--- config.mk ---
export PLATFORM = ihp-sg13g2
export DESIGN_NAME = regfile_wb_arbiter_flat
export DESIGN_NICKNAME = d
export VERILOG_FILES = /design/src/rtl/regfile_wb_arbiter_pkg.sv /design/src/rtl/regfile_wb_arbiter_if.sv /design/src/rtl/regfile_wb_arbiter_rr_arb2.sv /design/src/rtl/regfile_wb_arbiter.sv /design/src/flat_wrapper.sv
export SDC_FILE = /design/constraint.sdc
export NUM_CORES = 1
export LEC_CHECK = 0
export BUFFER_PORTS_ARGS = -buffer_cell sg13g2_buf_2
export CAP_MARGIN = 40
export CORE_ASPECT_RATIO = 1.1
export CORE_MARGIN = 25
export CORE_UTILIZATION = 46
export DETAILED_ROUTE_END_ITERATION = 10
export GPL_TIMING_DRIVEN = 0
export PLACE_DENSITY_LB_ADDON = 0.2
export SETUP_SLACK_MARGIN = 0.02
export SKIP_LAST_GASP = 1
export SYNTH_ARGS = -nofsm -noshare
export SYNTH_HDL_FRONTEND = slang
export SYNTH_HIERARCHICAL = 1
export SYNTH_SLANG_ARGS = --single-unit
--- constraint.sdc ---
create_clock -name clk -period 1.6 [get_ports clk]
set_input_delay 0.32 -clock clk [delete_from_list [all_inputs] [get_ports clk]]
set_output_delay 0.32 -clock clk [all_outputs]
set_load 0.05 [all_outputs]
--- src/rtl/regfile_wb_arbiter_pkg.sv ---
// ----------------------------------------------------------------------------
// regfile_pkg: shared widths, source ids and write-request type for the
// register-file writeback arbiter.  Rev 1.0
// ----------------------------------------------------------------------------
`default_nettype none

package regfile_pkg;

  localparam int          DATA_W   = 32;
  localparam int          ADDR_W   = 5;
  localparam logic [4:0]  REG_ZERO = 5'd0;

  typedef enum logic {
    SRC_ALU = 1'b0,
    SRC_LD  = 1'b1
  } wb_src_t;

  typedef struct packed {
    logic [ADDR_W-1:0] addr;
    logic [DATA_W-1:0] data;
  } wb_req_t;

endpackage

`default_nettype wire

--- src/rtl/regfile_wb_arbiter_if.sv ---
// ----------------------------------------------------------------------------
// regfile_wb_arbiter_if: ALU and load writeback handshakes into the arbiter.
// Rev 1.0
// ----------------------------------------------------------------------------
`default_nettype none

interface regfile_wb_arbiter_if #(
  parameter int DATA_W = 32,
  parameter int ADDR_W = 5
);
  logic              alu_valid_i;
  logic              alu_ready_o;
  logic [ADDR_W-1:0] alu_addr_i;
  logic [DATA_W-1:0] alu_data_i;
  logic              ld_valid_i;
  logic              ld_ready_o;
  logic [ADDR_W-1:0] ld_addr_i;
  logic [DATA_W-1:0] ld_data_i;

  modport master (
    output alu_valid_i, alu_addr_i, alu_data_i,
    output ld_valid_i,  ld_addr_i,  ld_data_i,
    input  alu_ready_o, ld_ready_o
  );

  modport slave (
    input  alu_valid_i, alu_addr_i, alu_data_i,
    input  ld_valid_i,  ld_addr_i,  ld_data_i,
    output alu_ready_o, ld_ready_o
  );
endinterface

`default_nettype wire

--- src/rtl/regfile_wb_arbiter_rr_arb2.sv ---
// ----------------------------------------------------------------------------
// rr_arb2: two-request round-robin arbiter; pointer moves to the loser only
// when both requests collide.  Rev 1.0
// ----------------------------------------------------------------------------
`default_nettype none

module rr_arb2
  import regfile_pkg::*;
(
  input  wire logic clk,
  input  wire logic rst,
  input  wire logic i_req_alu,
  input  wire logic i_req_ld,
  output logic      o_gnt_alu,
  output logic      o_gnt_ld,
  output logic      o_conflict
);

  wb_src_t r_prio;
  wb_src_t w_prio_nxt;

  always_ff @(posedge clk) begin
    if (rst) r_prio <= SRC_ALU;
    else     r_prio <= w_prio_nxt;
  end

  // No grants while in reset so a waiting source is never accepted early.
  always_comb begin
    o_gnt_alu  = 1'b0;
    o_gnt_ld   = 1'b0;
    o_conflict = 1'b0;
    w_prio_nxt = r_prio;
    if (!rst) begin
      if (i_req_alu && i_req_ld) begin
        o_conflict = 1'b1;
        if (r_prio == SRC_ALU) begin
          o_gnt_alu  = 1'b1;
          w_prio_nxt = SRC_LD;
        end else begin
          o_gnt_ld   = 1'b1;
          w_prio_nxt = SRC_ALU;
        end
      end else if (i_req_alu) begin
        o_gnt_alu = 1'b1;
      end else if (i_req_ld) begin
        o_gnt_ld = 1'b1;
      end
    end
  end

endmodule

`default_nettype wire

--- src/rtl/regfile_wb_arbiter.sv ---
// ----------------------------------------------------------------------------
// regfile_wb_arbiter: shares the register-file write port between ALU and
// load writeback, with a staged write, read bypass and contention counter.
// Rev 1.0
// ----------------------------------------------------------------------------
`default_nettype none

module regfile_wb_arbiter
  import regfile_pkg::*;
#(
  parameter int DATA_W = 32,
  parameter int ADDR_W = 5,
  parameter int CNT_W  = 16
) (
  input  wire logic              clk,
  input  wire logic              rst,
  regfile_wb_arbiter_if.slave    bus,
  output logic                   rf_we_o,
  output logic [ADDR_W-1:0]      rf_wr_addr_o,
  output logic [DATA_W-1:0]      rf_wr_data_o,
  input  wire logic [ADDR_W-1:0] rd_addr0_i,
  input  wire logic [ADDR_W-1:0] rd_addr1_i,
  input  wire logic [DATA_W-1:0] rf_rd_data0_i,
  input  wire logic [DATA_W-1:0] rf_rd_data1_i,
  output logic [DATA_W-1:0]      rd_data0_o,
  output logic [DATA_W-1:0]      rd_data1_o,
  output logic [CNT_W-1:0]       conflict_cnt_o
);

  logic              w_gnt_alu;
  logic              w_gnt_ld;
  logic              w_conflict;
  logic              r_we;
  logic [ADDR_W-1:0] r_addr;
  logic [DATA_W-1:0] r_data;
  logic [CNT_W-1:0]  r_cnt;

  rr_arb2 u_arb (
    .clk        (clk),
    .rst        (rst),
    .i_req_alu  (bus.alu_valid_i),
    .i_req_ld   (bus.ld_valid_i),
    .o_gnt_alu  (w_gnt_alu),
    .o_gnt_ld   (w_gnt_ld),
    .o_conflict (w_conflict)
  );

  assign bus.alu_ready_o = w_gnt_alu;
  assign bus.ld_ready_o  = w_gnt_ld;

  // Writes to $0 are consumed but never enable the register file.
  always_ff @(posedge clk) begin
    if (rst) begin
      r_we   <= 1'b0;
      r_addr <= '0;
      r_data <= '0;
    end else if (w_gnt_alu) begin
      r_we   <= |bus.alu_addr_i;
      r_addr <= bus.alu_addr_i;
      r_data <= bus.alu_data_i;
    end else if (w_gnt_ld) begin
      r_we   <= |bus.ld_addr_i;
      r_addr <= bus.ld_addr_i;
      r_data <= bus.ld_data_i;
    end else begin
      r_we   <= 1'b0;
    end
  end

  always_ff @(posedge clk) begin
    if (rst)                            r_cnt <= '0;
    else if (w_conflict && ~&r_cnt)     r_cnt <= r_cnt + 1'b1;
  end

  // Gating with rst keeps a staged write from landing at the reset edge.
  assign rf_we_o        = r_we & ~rst;
  assign rf_wr_addr_o   = r_addr;
  assign rf_wr_data_o   = r_data;
  assign conflict_cnt_o = r_cnt;

  assign rd_data0_o = (rf_we_o && (r_addr == rd_addr0_i)) ? r_data : rf_rd_data0_i;
  assign rd_data1_o = (rf_we_o && (r_addr == rd_addr1_i)) ? r_data : rf_rd_data1_i;

endmodule

`default_nettype wire

--- src/flat_wrapper.sv ---
// flat-port wrapper written by rule: the top's interface ports become plain ports
module regfile_wb_arbiter_flat import regfile_pkg::*;
#(
  parameter int DATA_W = 32,
  parameter int ADDR_W = 5,
  parameter int CNT_W  = 16
)
  (clk, rst, rf_we_o, rf_wr_addr_o, rf_wr_data_o, rd_addr0_i, rd_addr1_i, rf_rd_data0_i, rf_rd_data1_i, rd_data0_o, rd_data1_o, conflict_cnt_o, bus_alu_valid_i, bus_alu_addr_i, bus_alu_data_i, bus_ld_valid_i, bus_ld_addr_i, bus_ld_data_i, bus_alu_ready_o, bus_ld_ready_o);
  regfile_wb_arbiter_if #(.DATA_W(DATA_W), .ADDR_W(ADDR_W)) bus_i ();
  input  wire logic clk;
  input  wire logic rst;
  output logic rf_we_o;
  output logic [ADDR_W-1:0] rf_wr_addr_o;
  output logic [DATA_W-1:0] rf_wr_data_o;
  input  wire logic [ADDR_W-1:0] rd_addr0_i;
  input  wire logic [ADDR_W-1:0] rd_addr1_i;
  input  wire logic [DATA_W-1:0] rf_rd_data0_i;
  input  wire logic [DATA_W-1:0] rf_rd_data1_i;
  output logic [DATA_W-1:0] rd_data0_o;
  output logic [DATA_W-1:0] rd_data1_o;
  output logic [CNT_W-1:0] conflict_cnt_o;
  input wire logic [$bits(bus_i.alu_valid_i)-1:0] bus_alu_valid_i;
  input wire logic [$bits(bus_i.alu_addr_i)-1:0] bus_alu_addr_i;
  input wire logic [$bits(bus_i.alu_data_i)-1:0] bus_alu_data_i;
  input wire logic [$bits(bus_i.ld_valid_i)-1:0] bus_ld_valid_i;
  input wire logic [$bits(bus_i.ld_addr_i)-1:0] bus_ld_addr_i;
  input wire logic [$bits(bus_i.ld_data_i)-1:0] bus_ld_data_i;
  output wire logic [$bits(bus_i.alu_ready_o)-1:0] bus_alu_ready_o;
  output wire logic [$bits(bus_i.ld_ready_o)-1:0] bus_ld_ready_o;
  assign bus_i.alu_valid_i = bus_alu_valid_i;
  assign bus_i.alu_addr_i = bus_alu_addr_i;
  assign bus_i.alu_data_i = bus_alu_data_i;
  assign bus_i.ld_valid_i = bus_ld_valid_i;
  assign bus_i.ld_addr_i = bus_ld_addr_i;
  assign bus_i.ld_data_i = bus_ld_data_i;
  assign bus_alu_ready_o = bus_i.alu_ready_o;
  assign bus_ld_ready_o = bus_i.ld_ready_o;
  regfile_wb_arbiter #(.DATA_W(DATA_W), .ADDR_W(ADDR_W), .CNT_W(CNT_W)) u_core (.clk(clk), .rst(rst), .bus(bus_i), .rf_we_o(rf_we_o), .rf_wr_addr_o(rf_wr_addr_o), .rf_wr_data_o(rf_wr_data_o), .rd_addr0_i(rd_addr0_i), .rd_addr1_i(rd_addr1_i), .rf_rd_data0_i(rf_rd_data0_i), .rf_rd_data1_i(rf_rd_data1_i), .rd_data0_o(rd_data0_o), .rd_data1_o(rd_data1_o), .conflict_cnt_o(conflict_cnt_o));
endmodule
--- ihp-sg13g2_excerpts/config.mk ---
# Excerpt of ihp-sg13g2/config.mk
# The design's config.mk overrides what is set with ?=.
export DONT_USE_CELLS += \
sg13g2_lgcp_1 \
sg13g2_sighold \
sg13g2_slgcp_1 \
sg13g2_dfrbp_2
export IO_PLACER_V ?= Metal2
export IO_PLACER_H ?= Metal3
export MIN_ROUTING_LAYER    ?= Metal2
export MAX_ROUTING_LAYER    ?= Metal5
--- ihp-sg13g2_excerpts/tech.lef ---
# Excerpt of ihp-sg13g2/lef/sg13g2_tech.lef
LAYER Metal1
  TYPE ROUTING ;
  DIRECTION HORIZONTAL ;
  PITCH 0.42 ;
  WIDTH 0.16 ;
END Metal1
LAYER Metal2
  TYPE ROUTING ;
  DIRECTION VERTICAL ;
  PITCH 0.48 ;
  WIDTH 0.20 ;
END Metal2
LAYER Metal3
  TYPE ROUTING ;
  DIRECTION HORIZONTAL ;
  PITCH 0.42 ;
  WIDTH 0.20 ;
END Metal3
LAYER Metal4
  TYPE ROUTING ;
  DIRECTION VERTICAL ;
  PITCH 0.48 ;
  WIDTH 0.20 ;
END Metal4
LAYER Metal5
  TYPE ROUTING ;
  DIRECTION HORIZONTAL ;
  PITCH 0.42 ;
  WIDTH 0.20 ;
END Metal5
# Excerpt of ihp-sg13g2/lef/sg13g2_stdcell.lef
SITE CoreSite
  CLASS CORE ;
  SIZE 0.48 BY 3.78 ;
END CoreSite
--- ihp-sg13g2_excerpts/setRC.tcl ---
# Excerpt of ihp-sg13g2/setRC.tcl
# kohm/um and pF/um, for estimates until the routed wires are extracted.
set_layer_rc -layer Metal2 -resistance 2.53519E-03 -capacitance 1.69121E-04
set_layer_rc -layer Metal3 -resistance 1.54329E-03 -capacitance 1.82832E-04
set_layer_rc -layer Metal4 -resistance 6.31424E-04 -capacitance 1.66454E-04
set_layer_rc -layer Metal5 -resistance 6.84051E-04 -capacitance 8.57431E-05
set_wire_rc -signal -resistance 2.07259E-03 -capacitance 1.73072E-04
set_wire_rc -clock -resistance 2.48603E-03 -capacitance 1.44812E-04
--- ihp-sg13g2_excerpts/cells.lib ---
/* Excerpt of the cell library that the flow read, with its values unchanged. Cells: for some kinds
   of gate, the type with the most total area after synthesis (run 1). It also covers part of the
   worst setup path after layout (run 1). Some of that path's arcs have their delay table, in full.
   Of an arc's conditions, only those that set its delay on the path are kept. Further tables are
   examples, with their first few index points only. Other cells, attributes and tables are omitted.
   */
/* ihp-sg13g2/lib/sg13g2_stdcell_typ_1p20V_25C.lib */
library (sg13g2_stdcell_typ_1p20V_25C) {
  delay_model : table_lookup;
  capacitive_load_unit (1,pf);
  leakage_power_unit : "1pW";
  time_unit : "1ns";
  voltage_unit : "1V";
  nom_temperature : 25;
  nom_voltage : 1.2;
  operating_conditions (sg13g2_stdcell_typ_1p20V_25C) {
    process : 1;
    temperature : 25;
    voltage : 1.2;
  }
  lu_table_template (TIMING_DELAY_7x7ds1) {
    variable_1 : input_net_transition;
    variable_2 : total_output_net_capacitance;
  }
  power_lut_template (passive_POWER_7x1ds1) {
    variable_1 : input_transition_time;
  }
  cell (sg13g2_a21oi_1) {
    area : 9.072;
    cell_leakage_power : 114.477;
    pin (Y) {
      direction : "output";
      function : "!((A1*A2)+B1)";
      max_capacitance : 0.3;
    }
    pin (A1) {
      direction : "input";
      capacitance : 0.00301392;
      rise_capacitance : 0.00298592;
      fall_capacitance : 0.00304192;
    }
    pin (A2) {
      direction : "input";
      capacitance : 0.00304949;
      rise_capacitance : 0.00309582;
      fall_capacitance : 0.00300316;
    }
    pin (B1) {
      direction : "input";
      capacitance : 0.00287829;
      rise_capacitance : 0.0029488;
      fall_capacitance : 0.00280779;
    }
  }
  cell (sg13g2_dfrbpq_1) {
    area : 48.9888;
    cell_leakage_power : 510.516;
    pin (Q) {
      direction : "output";
      function : "IQ";
      max_capacitance : 0.3;
    }
    pin (CLK) {
      direction : "input";
      capacitance : 0.00276968;
      rise_capacitance : 0.00296935;
      fall_capacitance : 0.00253673;
      internal_power () {
        rise_power (passive_POWER_7x1ds1) {
          index_1 ("0.0186, 0.0966, 0.174");
          values ( \
            "0.0110468, 0.0106605, 0.0106869" \
          );
        }
      }
    }
    pin (D) {
      direction : "input";
      capacitance : 0.00141962;
      rise_capacitance : 0.00140953;
      fall_capacitance : 0.00142972;
    }
    pin (RESET_B) {
      direction : "input";
      capacitance : 0.00508666;
      rise_capacitance : 0.00509659;
      fall_capacitance : 0.00507838;
    }
    ff (IQ,IQN) {
      clear : "RESET_B'";
      clocked_on : "CLK";
      next_state : "D";
    }
  }
  cell (sg13g2_mux2_1) {
    area : 18.144;
    cell_leakage_power : 246.339;
    pin (X) {
      direction : "output";
      function : "(!S*A0)+(S*A1)";
      max_capacitance : 0.3;
      timing () {
        related_pin : "S";
        timing_sense : negative_unate;
        timing_type : combinational;
        when : "(A0 * !A1)";
        cell_rise (TIMING_DELAY_7x7ds1) {
          index_1 ("0.0186, 0.0966, 0.174, 0.3294, 0.6408, 1.263, 2.5074");
          index_2 ("0.001, 0.0234, 0.039, 0.0648, 0.108, 0.18, 0.3");
          values ( \
            "0.115562, 0.184804, 0.228487, 0.300162, 0.420002, 0.619189, 0.950864", \
            "0.148863, 0.218209, 0.261906, 0.333675, 0.453421, 0.652689, 0.984593", \
            "0.169573, 0.238893, 0.282511, 0.354227, 0.473924, 0.673092, 1.00505", \
            "0.198968, 0.268352, 0.312032, 0.383808, 0.503451, 0.702602, 1.03451", \
            "0.239616, 0.309238, 0.352924, 0.424786, 0.544443, 0.743686, 1.07545", \
            "0.291374, 0.361519, 0.405289, 0.477068, 0.596893, 0.796155, 1.12786", \
            "0.354329, 0.426147, 0.46997, 0.541779, 0.661602, 0.861093, 1.19323" \
          );
        }
      }
    }
    pin (A0) {
      direction : "input";
      capacitance : 0.00278055;
      rise_capacitance : 0.00282301;
      fall_capacitance : 0.00273808;
    }
    pin (A1) {
      direction : "input";
      capacitance : 0.00288461;
      rise_capacitance : 0.0029269;
      fall_capacitance : 0.00284232;
    }
    pin (S) {
      direction : "input";
      capacitance : 0.00505031;
      rise_capacitance : 0.00509659;
      fall_capacitance : 0.00500403;
    }
  }
  cell (sg13g2_nand3_1) {
    area : 9.072;
    pin (Y) {
      direction : "output";
      function : "!(A*B*C)";
      max_capacitance : 0.3;
      timing () {
        related_pin : "C";
        timing_sense : negative_unate;
        timing_type : combinational;
        cell_fall (TIMING_DELAY_7x7ds1) {
          index_1 ("0.0186, 0.0966, 0.174, 0.3294, 0.6408, 1.263, 2.5074");
          index_2 ("0.001, 0.0234, 0.039, 0.0648, 0.108, 0.18, 0.3");
          values ( \
            "0.0571511, 0.192513, 0.285443, 0.439264, 0.696317, 1.12471, 1.839", \
            "0.0828929, 0.223763, 0.317191, 0.471129, 0.728545, 1.15743, 1.87152", \
            "0.099889, 0.250183, 0.344842, 0.499122, 0.756678, 1.18554, 1.8998", \
            "0.123249, 0.295429, 0.395541, 0.55316, 0.811579, 1.24064, 1.95658", \
            "0.153729, 0.37037, 0.482429, 0.65214, 0.919915, 1.35218, 2.06685", \
            "0.191117, 0.4857, 0.621321, 0.817591, 1.11162, 1.56554, 2.29138", \
            "0.248953, 0.650458, 0.832689, 1.07665, 1.42319, 1.93123, 2.70611" \
          );
        }
      }
    }
    pin (A) {
      direction : "input";
      capacitance : 0.00287977;
      rise_capacitance : 0.00291574;
      fall_capacitance : 0.0028438;
    }
    pin (B) {
      direction : "input";
      capacitance : 0.00300949;
      rise_capacitance : 0.00311491;
      fall_capacitance : 0.00290407;
    }
    pin (C) {
      direction : "input";
      capacitance : 0.00297917;
      rise_capacitance : 0.00310025;
      fall_capacitance : 0.00285809;
    }
  }
  cell (sg13g2_xor2_1) {
    area : 14.5152;
    pin (X) {
      direction : "output";
      function : "(A^B)";
      max_capacitance : 0.3;
      timing () {
        related_pin : "B";
        timing_sense : positive_unate;
        timing_type : combinational;
        when : "!A";
        cell_fall (TIMING_DELAY_7x7ds1) {
          index_1 ("0.0186, 0.0966, 0.174, 0.3294, 0.6408, 1.263, 2.5074");
          index_2 ("0.001, 0.0234, 0.039, 0.0648, 0.108, 0.18, 0.3");
          values ( \
            "0.0809645, 0.141876, 0.177067, 0.234528, 0.330408, 0.490294, 0.756544", \
            "0.112178, 0.174534, 0.210026, 0.267472, 0.363279, 0.522967, 0.78912", \
            "0.133433, 0.197358, 0.233275, 0.290774, 0.386687, 0.546587, 0.812502", \
            "0.163567, 0.230612, 0.266597, 0.324382, 0.420676, 0.5805, 0.846538", \
            "0.203263, 0.277128, 0.313833, 0.37142, 0.467291, 0.6271, 0.893498", \
            "0.253888, 0.337879, 0.376417, 0.43392, 0.530161, 0.689753, 0.955462", \
            "0.313236, 0.417072, 0.460775, 0.52154, 0.618794, 0.779204, 1.04564" \
          );
        }
      }
    }
    pin (A) {
      direction : "input";
      capacitance : 0.00574527;
      rise_capacitance : 0.00581365;
      fall_capacitance : 0.00567688;
    }
    pin (B) {
      direction : "input";
      capacitance : 0.00513561;
      rise_capacitance : 0.00521677;
      fall_capacitance : 0.00505445;
    }
  }
}
Cells and area after synthesis (run 1), for the excerpt's cell types
- instances and area (library cell ; number ; area (µm²)):
    dfrbpq_1 ; 55 ; 2694.4
    mux2_1 ; 106 ; 1923.3
    a21oi_1 ; 48 ; 435.5
    xor2_1 ; 8 ; 116.1
    nand3_1 ; 9 ; 81.6
    other types (27) ; 181 ; 1845.2
    total ; 407 ; 7096.1

Slew, load and delay along the final worst setup path (run 1)
Extracted parasitics: loads include the wires, and delays are computed at the effective capacitance, not at the whole load.
- path type: reg-to-output
- launch clock arrival: 0.2348 ns
- arc by arc (library cell ; arc ; transitions ; input wire delay (ns) ; input slew (ns) ; load (pF) ; arc delay (ns) ; output arrival (ns)):
    dfrbpq_2 ; CLK to Q ; rise to fall ; 0.0000 ; 0.0498 ; 0.0228 ; 0.2112 ; 0.4460
    xor2_1 ; B to X ; fall to fall ; 0.0005 ; 0.0475 ; 0.0094 ; 0.1154 ; 0.5619
    nor4_2 ; B to Y ; fall to rise ; 0.0001 ; 0.0766 ; 0.0079 ; 0.1667 ; 0.7287
    nand3_1 ; C to Y ; rise to fall ; 0.0001 ; 0.1290 ; 0.0096 ; 0.1456 ; 0.8744
    buf_8 ; A to X ; fall to fall ; 0.0001 ; 0.1061 ; 0.0694 ; 0.1274 ; 1.0019
    buf_16 ; A to X ; fall to fall ; 0.0010 ; 0.0424 ; 0.0411 ; 0.0814 ; 1.0844
    buf_16 ; A to X ; fall to fall ; 0.0009 ; 0.0241 ; 0.0713 ; 0.0780 ; 1.1633
    mux2_1 ; S to X ; fall to rise ; 0.0005 ; 0.0284 ; 0.0190 ; 0.1753 ; 1.3391
    buf_8 ; A to X ; rise to rise ; 0.0004 ; 0.0906 ; 0.0544 ; 0.1115 ; 1.4510
- arrival: 1.4520 ns
- required time: 1.2800 ns
- path slack: -0.1720 ns

==> results of run 1 <==
-- placed cells by master, fill, tap and decap left out --
cell type,synthesis,final
nand2_2,2,2
tiehi,2,55
xnor2_1,2,2
buf_8,1,72
buf_4,3,10
or3_1,3,3
or4_1,1,1
buf_1,14,40
nand3_1,9,9
nand3b_1,1,1
nor2b_2,1,2
nor2_2,1,1
o21ai_1,9,9
a21oi_1,48,47
nor2_1,20,20
a221oi_1,1,1
dfrbpq_1,55,50
dfrbpq_2,0,5
and3_1,3,3
nand2_1,58,58
nand2b_1,2,2
and4_1,5,5
nor3_1,6,6
nor4_2,3,3
buf_16,6,13
inv_1,5,6
nor3_2,2,2
buf_2,7,218
xor2_1,8,8
nand4_1,4,4
nor2b_1,6,5
a21oi_2,0,1
mux2_2,0,1
mux2_1,106,105
and2_1,13,13
-- kinds of logic after synthesis --
group	count (synthesis)
xor+xnor	10
compound gates	58
mux	106
flops	55
simple gates	140
buf+inv	36
other cells	2
-- routing by layer --
layer | routed length [µm] | track usage, % | vias up
Metal1 | - | - | 2167
Metal2 | 15000 | 30.6 | 2115
Metal3 | 10900 | 16.5 | 116
Metal4 | 788 | 0.204 | 3
Metal5 | 12 | 0 | -
-- through the flow --
stage	total power, mW	utilization (%)	setup slack [ns]	instances	setup TNS (ns)
after floorplan	2.46	-	0.0830	460	0
after detailed placement	2.78	67.0	-0.288	756	-17.26
after CTS	3.42	76.2	-0.161	775	-8.34
final	3.43	77.4	-0.172	783	-8.60
after global placement	2.75	65.8	-0.0317	731	-1.32
after global routing	3.55	77.4	-0.290	783	-16.36
-- area by class of cell --
| type | count | area, µm² |
|---|---|---|
| sequential | 55 | 2700 |
| buffer | 31 | 523 |
| clock inverter | 1 | 5.44 |
| clock buffer | 9 | 131 |
| inverter | 5 | 27.2 |
| tie | 55 | 399 |
| timing repair buffer | 313 | 4050 |
| multi-input combinational | 314 | 3870 |
| fill | 654 | 3410 |
-- sequential cells by signal, indices dropped and copies added, names as in the netlist --
name,flops
u_core/rf_wr_data_o,32
u_core/r_we,1
u_core/u_arb/r_prio,1
u_core/conflict_cnt_o,16
u_core/rf_wr_addr_o,5
-- power groups by stage --
stage          clock network [mW]  logic [mW]  registers [mW]
2_1_floorplan                   0       0.379            2.09
3_3_place_gp                    0       0.755            2.00
3_5_place_dp                    0       0.781            2.00
4_1_cts                     0.528       0.920            1.97
5_1_grt                     0.577       0.989            1.98
6_report                    0.510       0.940            1.98
-- how the worst max path moves through the flow --
stage | cells past startpoint | startpoint | end | slack [ns]
after CTS | 8 | u_core/rf_wr_addr_o[1] | rd_data1_o[9] | -0.16
after global routing | 8 | u_core/rf_wr_addr_o[0] | rd_data1_o[18] | -0.29
after detailed placement | 9 | rd_addr1_i[4] | rd_data1_o[13] | -0.29
after global placement | 8 | rd_addr0_i[3] | rd_data0_o[12] | -0.03
after floorplan | 6 | u_core/rf_wr_addr_o[3] | rd_data0_o[10] | 0.08
final | 8 | u_core/rf_wr_addr_o[0] | rd_data1_o[18] | -0.17
-- critical path, delay by kind of cell, from the launching register on --
kind | cells | cell delay, ns
muxes | 1 | 0.18
xor gates and xnor gates | 1 | 0.12
buffers and inverters | 4 | 0.40
DFF | 1 | 0.21
and+or+nand+nor | 2 | 0.32
-- timing repair --
item / CTS / global route
endpoints found under the setup margin: 71 / 79
setup buffers: 9 / 8
resized for setup: 161 / 15
pin swaps: 7 / 3
==> qor.txt, run 1 <==
final worst path period share -> 111%
setup ws final -> -0.172 ns
synth warn -> 5
compound-gate portion of the synthesized area -> 7.49%
failing checks -> setup timing
Slew @ Worst Pin -> 0.256 ns
max-fanout violation count -> 0
largest net degree at the start of global routing -> 9
worst r2r src -> u_core/u_arb/r_prio
Clock Root Buffer -> buf_4
Die X-Extent -> 168 µm
Syn Inst Count -> 407
Pint -> 2.58 mW
Tmin final -> 1.77 ns
largest cells by area after synthesis -> dfrbpq_1 38%, mux2_1 27%, a21oi_1 6.1%, nand2_1 5.9%, buf_16 3.8%
CP Cell Sequence -> xor2_1 -> nor4_2 -> nand3_1 -> buf_8 -> buf_16 -> buf_16 -> mux2_1 -> buf_8
row count -> 34
ratio of cells with drive above 1 in the final layout -> 42.1%
maximum vdd ir drop -> 3.60 mV
Max H-tree Level -> 3
first-pass GRT wire length -> 37,600 µm
slowest stage delay, CP -> 0.21 ns
vias per cell -> 5.62
HP Class -> in2reg
Cell Area, Placed -> 10,100 µm²
Hold Fails Final Rpt -> 0
RSZ-0062 raised after global routing -> true
XOR/XNOR Fraction of Synth Area -> 2.05%
n_diodes -> 0
post-synth top area share -> 38.0%
mux share of post-synthesis cell area -> 27.1%
routed wire length -> 26,800 µm
DR vias -> 4,401
Final GP Congestion -> 0.652
tap cell count -> 0
WHS -> 0.254 ns
post-synthesis simple-gate area fraction -> 17.7%
ANT nets after route -> 0
combinational share of power -> 27.4%
Seq/Total Area, Yosys -> 38.0%
drt drc -> 0
Setup crit end kind -> primary output
final standard cell area without fillers -> 11,700 µm²
GRT overflow -> 0
reg2reg end -> u_core/rf_wr_data_o[4]
# port buffers -> 271
Layout Nets -> 936
Switching Share -> 24.7%
First-pass DRT Iterations -> 5
gr usage total -> 11.4%
# setup viols final -> 64
Hold Path Origin -> bus_alu_data_i[27]
initial antenna violation count -> 0
achievable frequency -> 0.564 GHz
Crit Path Max Fanout -> 8
P_sw -> 0.847 mW
R2R depth -> 9
top cells by count, synth -> 106 x mux2_1, 58 x nand2_1, 55 x dfrbpq_1, 48 x a21oi_1, 20 x nor2_1
Mapped Area -> 7100 µm²
Slew headroom -> 89.8%
critical path arrival -> 1.45 ns
mean post-synth cell area -> 17.4 µm²
Max-Cap Viols -> 0
CTS clk-pin slew, worst paths -> 0.05 ns
Num CTS Buffers -> 9
I/O pins -> 272
vias in the first global route -> 4,437
Worst-Skew Late Latency -> 0.24 ns
clk_skew -> 0.00692 ns
CTS tree -> built
worst hold stages -> 3
Initial Util -> 47.0%
Clk pwr share -> 14.9%
static leakage -> 329 nW
Final Max Tran Viols -> 0
die area -> 30,400 µm²
Max Root-Sink Buffers -> 2
outcome -> finished with violations
largest family of logic cells by synthesized area -> multiplexers
Worst Path Required -> 1.28 ns
Netlist cell types -> 32
Die Ht -> 180 µm
reg-to-reg slack, setup -> 0.19 ns
Core ar. -> 15,100 µm²
startpoint types -> flop
DR WL/cell -> 34.2 µm
Area Growth Syn to Fin -> 64.9%
hold_buf cts -> 0
most frequent cell after synthesis -> mux2_1
Power Dens Cells -> 293 nW/µm²
Slowest-stage cell, CP -> dfrbpq_2
clk sinks -> 55
Iter 0 DRT Violations -> 264
top_reg_cell synth -> dfrbpq_1
Hold Path Sink -> u_core/rf_wr_data_o[27]
flops & latches, synth -> 55
Crit Path Class -> reg2out
Yosys top cell by area -> dfrbpq_1
Reg power frac -> 57.7%
DPL Wire Length -> 21,100 µm
Note: power is estimated with default switching activity, not from simulation.
==> run 2: changes to the inputs <==
--- a/config.mk
+++ b/config.mk
@@ -9,7 +9,8 @@
 export CAP_MARGIN = 40
 export CORE_ASPECT_RATIO = 1.1
 export CORE_MARGIN = 25
-export CORE_UTILIZATION = 46
+export CORE_UTILIZATION = 47
+export CTS_BUF_LIST = sg13g2_buf_8
 export DETAILED_ROUTE_END_ITERATION = 10
 export GPL_TIMING_DRIVEN = 0
 export PLACE_DENSITY_LB_ADDON = 0.2
==> constraint.sdc (replaced) <==
create_clock -name clk -period 2 [get_ports clk]
set_input_delay 0.4 -clock clk [delete_from_list [all_inputs] [get_ports clk]]
set_output_delay 0.4 -clock clk [all_outputs]
set_load 0.05 [all_outputs]
==> run 2 against run 1 <==
Largest power group unchanged. Non-clock buffer count shrank 17. Global-route usage down 0.91 points. Total power is 17% lower. Largest cell class is now multi-input combinational cells. Highest routed layer is now Metal4. The flow now finishes without violations.
==> qor.txt, run 2 (synthesized netlist as in run 1, its figures left out) <==
final standard cell area without fillers -> 10,500 µm² (-10%)
n_diodes -> 0 (unchanged)
Worst-Skew Late Latency -> 0.18 ns (-0.06 ns)
Power Dens Cells -> 269 nW/µm² (-8.0%)
DR vias -> 4,070 (-7.5%)
vias per cell -> 5.31 (-5.5%)
First-pass DRT Iterations -> 4 (-1)
Iter 0 DRT Violations -> 179 (-32%)
Slew @ Worst Pin -> 0.265 ns (+0.00958 ns)
R2R depth -> 9 (unchanged)
final worst path period share -> 97.9%
DR WL/cell -> 31.2 µm (-8.7%)
clk sinks -> 55 (unchanged)
maximum vdd ir drop -> 6.33 mV (+76%)
first-pass GRT wire length -> 34,000 µm (-9.7%)
Area Growth Syn to Fin -> 48.2%
Pwr Total -> 2.83 mW (-17%)
HP Class -> reg2reg
initial antenna violation count -> 0 (unchanged)
Crit Path Class -> in2out
Tmin final -> 1.96 ns
Setup crit end kind -> primary output
Max Root-Sink Buffers -> 2 (unchanged)
RSZ-0062 raised after global routing -> true
# setup viols final -> 0 (-100%)
Max H-tree Level -> 3 (unchanged)
setup ws final -> 0.0418 ns (+0.214 ns)
Die X-Extent -> 167 µm (-0.75%)
largest net degree at the start of global routing -> 9 (unchanged)
die area -> 29,900 µm² (-1.5%)
I/O pins -> 272 (unchanged)
reg-to-reg slack, setup -> 0.32 ns (+0.13 ns)
Core ar. -> 14,500 µm² (-3.7%)
routed wire length -> 23,900 µm (-11%)
CTS tree -> built
CP endpoint -> rd_data0_o[25]
Worst Path Required -> 1.60 ns (+0.32 ns)
# port buffers -> 271 (unchanged)
reg2reg end -> u_core/rf_wr_data_o[31]
max reg flops -> 32 (unchanged)
Hold Fails Final Rpt -> 0 (unchanged)
clk_skew -> 0.00378 ns (-0.00315 ns)
Max-Cap Viols -> 0 (unchanged)
Cell Area, Placed -> 10,100 µm² (about the same)
hold_buf cts -> 0 (unchanged)
commonest non-fill, non-tap cell in the layout -> buf_2
Setup TNS -> 0 ns (+8.60 ns)
tap cell count -> 0 (unchanged)
Slew headroom -> 89.4% (-0.38 points)
Layout Nets -> 919 (-1.8%)
Worst setup startpoint -> rd_addr0_i[3]
Initial Util -> 48.8% (+1.8 points)
achievable frequency -> 0.511 GHz
CTS clk-pin slew, worst paths -> 0.03 ns (-0.02 ns)
gr usage total -> 10.5% (-0.91 points)
Place WS -> -0.0613 ns (+0.227 ns)
static leakage -> 326 nW (-0.66%)
row count -> 33 (-2.9%)
critical path arrival -> 1.56 ns (+0.11 ns)
GRT overflow -> 0 (unchanged)
Final Max Tran Viols -> 0 (unchanged)
ratio of cells with drive above 1 in the final layout -> 40.7% (-1.4 points)
max-fanout violation count -> 0 (unchanged)
Die Ht -> 179 µm (-0.77%)
Clock Root Buffer -> buf_8
fin util -> 72.3% (-5.1 points)
Crit Path Max Fanout -> 8 (unchanged)
startpoint types -> input pin
Final GP Congestion -> 0.646 (-0.92%)
outcome -> finished, final reports clean
vias in the first global route -> 4,207 (-5.2%)
drt drc -> 0 (unchanged)
DPL Wire Length -> 20,700 µm (-2.0%)
worst r2r src -> u_core/u_arb/r_prio
most frequent cells in the layout -> 253 x buf_2, 106 x mux2_1, 58 x nand2_1
ANT nets after route -> 0 (unchanged)
Num CTS Buffers -> 9 (unchanged)
==> run 2: timing repair <==
item                       in CTS  in global routing
pin swaps                       0                  2
setup endpoints to repair      27                 42
gates resized for setup         5                 32
setup buffers                   0                  0
==> run 2: final cells by class <==
class                   instances  area, µm²
fillers                       724       4030
multi-input cells             314       3860
repair buffers                296       2820
flip-flops and latches         55       2690
plain buffers                  31        504
tie cells                      55        399
clock buffers                   9        212
inverters                       5       27.2
clock inverters                 1       5.44
==> run 2: power by group <==
group	total, mW	switching (mW)	internal, mW
clock network	0.604	0.271	0.333
registers	1.58	0.0326	1.55
logic	0.643	0.375	0.267
total	2.83	0.679	2.15
==> run 2: per-stage QoR <==
stage	cells	hold WS [ns]
floorplan	460	0.356
global placement	731	0.320
detailed placement	756	0.346
CTS	766	0.354
global route	766	0.376
finish	766	0.357
==> run 2: how the worst min path moves through the flow <==
stage                              start                   endpoint  cells past startpoint
2_1_floorplan        u_core/u_arb/r_prio        u_core/u_arb/r_prio                      2
3_3_place_gp   u_core/conflict_cnt_o[15]  u_core/conflict_cnt_o[15]                      2
3_5_place_dp   u_core/conflict_cnt_o[15]  u_core/conflict_cnt_o[15]                      2
4_1_cts        u_core/conflict_cnt_o[15]  u_core/conflict_cnt_o[15]                      2
5_1_grt        u_core/conflict_cnt_o[15]  u_core/conflict_cnt_o[15]                      2
6_report       u_core/conflict_cnt_o[14]  u_core/conflict_cnt_o[14]                      2
==> run 2: critical path, stage by stage <==
cell and delay, ns:
buf_2 0.06, xor2_1 0.10, nor4_2 0.20, nand3_1 0.12, buf_4 0.14, buf_16 0.09, buf_2 0.14, mux2_1 0.17
buf_4 0.14
==> run 2: routing by layer <==
metal	track usage (%)	share of wire (%)	wire, µm
Metal4	0	1.8	433
Metal5	0	0	0
Metal2	26.5	53	12700
Metal3	16.8	45	10800
==> run 3: changes to the inputs <==
--- a/config.mk
+++ b/config.mk
@@ -9,7 +9,7 @@
 export CAP_MARGIN = 40
 export CORE_ASPECT_RATIO = 1.1
 export CORE_MARGIN = 25
-export CORE_UTILIZATION = 47
+export CORE_UTILIZATION = 30
 export CTS_BUF_LIST = sg13g2_buf_8
 export DETAILED_ROUTE_END_ITERATION = 10
 export GPL_TIMING_DRIVEN = 0
==> run 3 against run 2 <==
Die area is 39% higher. Utilization down 27 points. Largest cell class unchanged. Register-to-register slack improved by 0.08 ns. First-iteration DRC count is 36% lower.
==> qor.txt, run 3 (synthesized netlist as in run 1, its figures left out) <==
Hold Path Sink -> u_core/conflict_cnt_o[6]
reg-to-reg slack, setup -> 0.40 ns (+0.08 ns)
vias per cell -> 5.11 (-3.9%)
Initial Util -> 30.6% (-18 points)
Core ar. -> 23,200 µm² (+59%)
footprint of the multi-input gates -> 3860 µm² (unchanged)
slowest stage delay, CP -> 0.17 ns (-0.03 ns)
Final GP Congestion -> 0.632 (-2.2%)
RSZ-0062 raised after global routing -> true
clk_skew -> 0.00232 ns (-0.00146 ns)
startpoint types -> input pin
Clock Root Buffer -> buf_8
Fillers -> 1,461 (+100%)
Crit Path Max Fanout -> 8 (unchanged)
final worst path period share -> 96.7% (-1.3 points)
critical path arrival -> 1.53 ns (-0.03 ns)
vias in the first global route -> 4,179 (-0.67%)
Slowest-stage cell, CP -> nor4_2
max-fanout violation count -> 0 (unchanged)
row count -> 42 (+27%)
Max-Cap Viols -> 0 (unchanged)
gr usage total -> 7.71% (-2.8 points)
reg2reg end -> u_core/rf_wr_addr_o[4]
Slew headroom -> 87.4% (-2.0 points)
maximum vdd ir drop -> 4.16 mV (-34%)
DR WL/cell -> 32.4 µm (+4.0%)
hold_buf cts -> 0 (unchanged)
ANT nets after route -> 0 (unchanged)
static leakage -> 849 nW (+160%)
I/O pins -> 272 (unchanged)
most frequent cells in the layout -> 254 x buf_2, 106 x mux2_1, 58 x nand2_1
initial antenna violation count -> 0 (unchanged)
Power Dens Cells -> 269 nW/µm² (about the same)
Iter 0 DRT Violations -> 114 (-36%)
commonest non-fill, non-tap cell in the layout -> buf_2
First-pass DRT Iterations -> 4 (unchanged)
Worst-Skew Late Latency -> 0.18 ns (about the same)
delay-heaviest family, CP -> buffers and inverters
Die X-Extent -> 197 µm (+18%)
Max H-tree Level -> 3 (unchanged)
worst hold stages -> 2 (unchanged)
R2R depth -> 9 (unchanged)
worst r2r src -> u_core/u_arb/r_prio
Final Max Tran Viols -> 0 (unchanged)
Area Growth Syn to Fin -> 48.6%
Hold Path Origin -> u_core/conflict_cnt_o[6]
CP Cell Sequence -> buf_2 -> xor2_1 -> nor4_2 -> nand3_1 -> buf_8 -> buf_16 -> buf_2 -> mux2_1 -> buf_2
DR vias -> 3,912 (-3.9%)
GRT overflow -> 0 (unchanged)
drt drc -> 0 (unchanged)
Max Root-Sink Buffers -> 2 (unchanged)
Crit Path Class -> in2out
max reg flops -> 32 (unchanged)
Layout Nets -> 919 (unchanged)
clk sinks -> 55 (unchanged)
Tmin final -> 1.93 ns (-0.0251 ns)
area occupied by registers -> 2700 µm² (+0.27%)
largest net degree at the start of global routing -> 9 (unchanged)
n_diodes -> 0 (unchanged)
Slew @ Worst Pin -> 0.316 ns (+0.0509 ns)
Num CTS Buffers -> 9 (unchanged)
Die Ht -> 211 µm (+18%)
WP buf/inv -> 5 (unchanged)
DPL Wire Length -> 21,600 µm (+4.3%)
HP Class -> reg2reg
outcome -> finished, final reports clean
achievable frequency -> 0.517 GHz (+1.3%)
# setup viols final -> 0 (unchanged)
ratio of cells with drive above 1 in the final layout -> 41.4% (+0.65 points)
Setup crit end kind -> primary output
Most Frequent Cell on Critical Path -> buf_2
tap cell count -> 0 (unchanged)
routed wire length -> 24,800 µm (+4.0%)
Worst Path Required -> 1.60 ns (about the same)
first-pass GRT wire length -> 34,900 µm (+2.7%)
CTS clk-pin slew, worst paths -> 0.03 ns (about the same)
Hold Fails Final Rpt -> 0 (unchanged)
fin util -> 45.5% (-27 points)
# port buffers -> 271 (unchanged)
die area -> 41,600 µm² (+39%)
CTS tree -> built
WHS -> 0.343 ns (-0.0147 ns)
[run 3: cell types whose count changed in the layout (fill, tap and decap cells not counted)]
cell and delta:
buf_2 +1, dfrbpq_2 +4, buf_8 +2, buf_4 -2, buf_1 -1, dfrbpq_1 -4
[run 3: repair_timing]
action | 4_1_cts | 5_1_grt
resized for setup | 6 | 38
setup buffers | 0 | 0
pin swaps | 0 | 1
endpoints found under the setup margin | 48 | 51
[run 3: metrics by stage]
step	power (mW)	setup WS [ns]	setup TNS (ns)	cell area (µm²)	std cells
2_1_floorplan	1.97	0.200	0	7480	460
3_3_place_gp	2.21	0.228	0	9940	731
3_5_place_dp	2.23	-0.105	-1.70	10100	756
4_1_cts	2.86	0.0394	0	10300	766
5_1_grt	2.95	0.00847	0	10500	766
6_report	2.84	0.0670	0	10500	766
[run 3: worst max-delay path by stage]
stage | startpoint | endpoint | depth (start not counted)
global route | rd_addr0_i[3] | rd_data0_o[7] | 9
finish | rd_addr1_i[0] | rd_data1_o[30] | 9
global placement | rd_addr1_i[0] | rd_data1_o[1] | 8
floorplan | rst | rd_data0_o[10] | 5
detailed placement | rst | u_core/rf_wr_data_o[13] | 10
CTS | rd_addr1_i[0] | rd_data1_o[1] | 9
[run 3: worst reg2reg max path, delay by kind of cell (launching register included)]
kind	cells	stage delay (ns)
buf+inv	5	0.75
compound gates	2	0.26
mux	1	0.22
flops	1	0.21
simple gates	1	0.05
[run 3: cell type report]
type	count	area share (%)
buffer	31	4.96
tie	55	3.79
inverter	5	0.258
clock buffer	9	2.01
sequential	55	25.6
timing repair buffer	296	26.8
clock inverter	1	0.0516
multi-input combinational	314	36.6
[run 3: layer usage]
| layer | GRT usage [%] | wire, µm |
|---|---|---|
| Metal2 | 19.4 | 13700 |
| Metal3 | 12.1 | 10800 |
| Metal4 | 0.170 | 371 |
| Metal5 | 0 | 0 |
[run 3: power breakdown]
| group | switching (mW) | total [mW] | internal [mW] |
|---|---|---|---|
| Combinational | 0.373 | 0.640 | 0.267 |
| Sequential | 0.0351 | 1.59 | 1.55 |
| Clock | 0.276 | 0.610 | 0.333 |
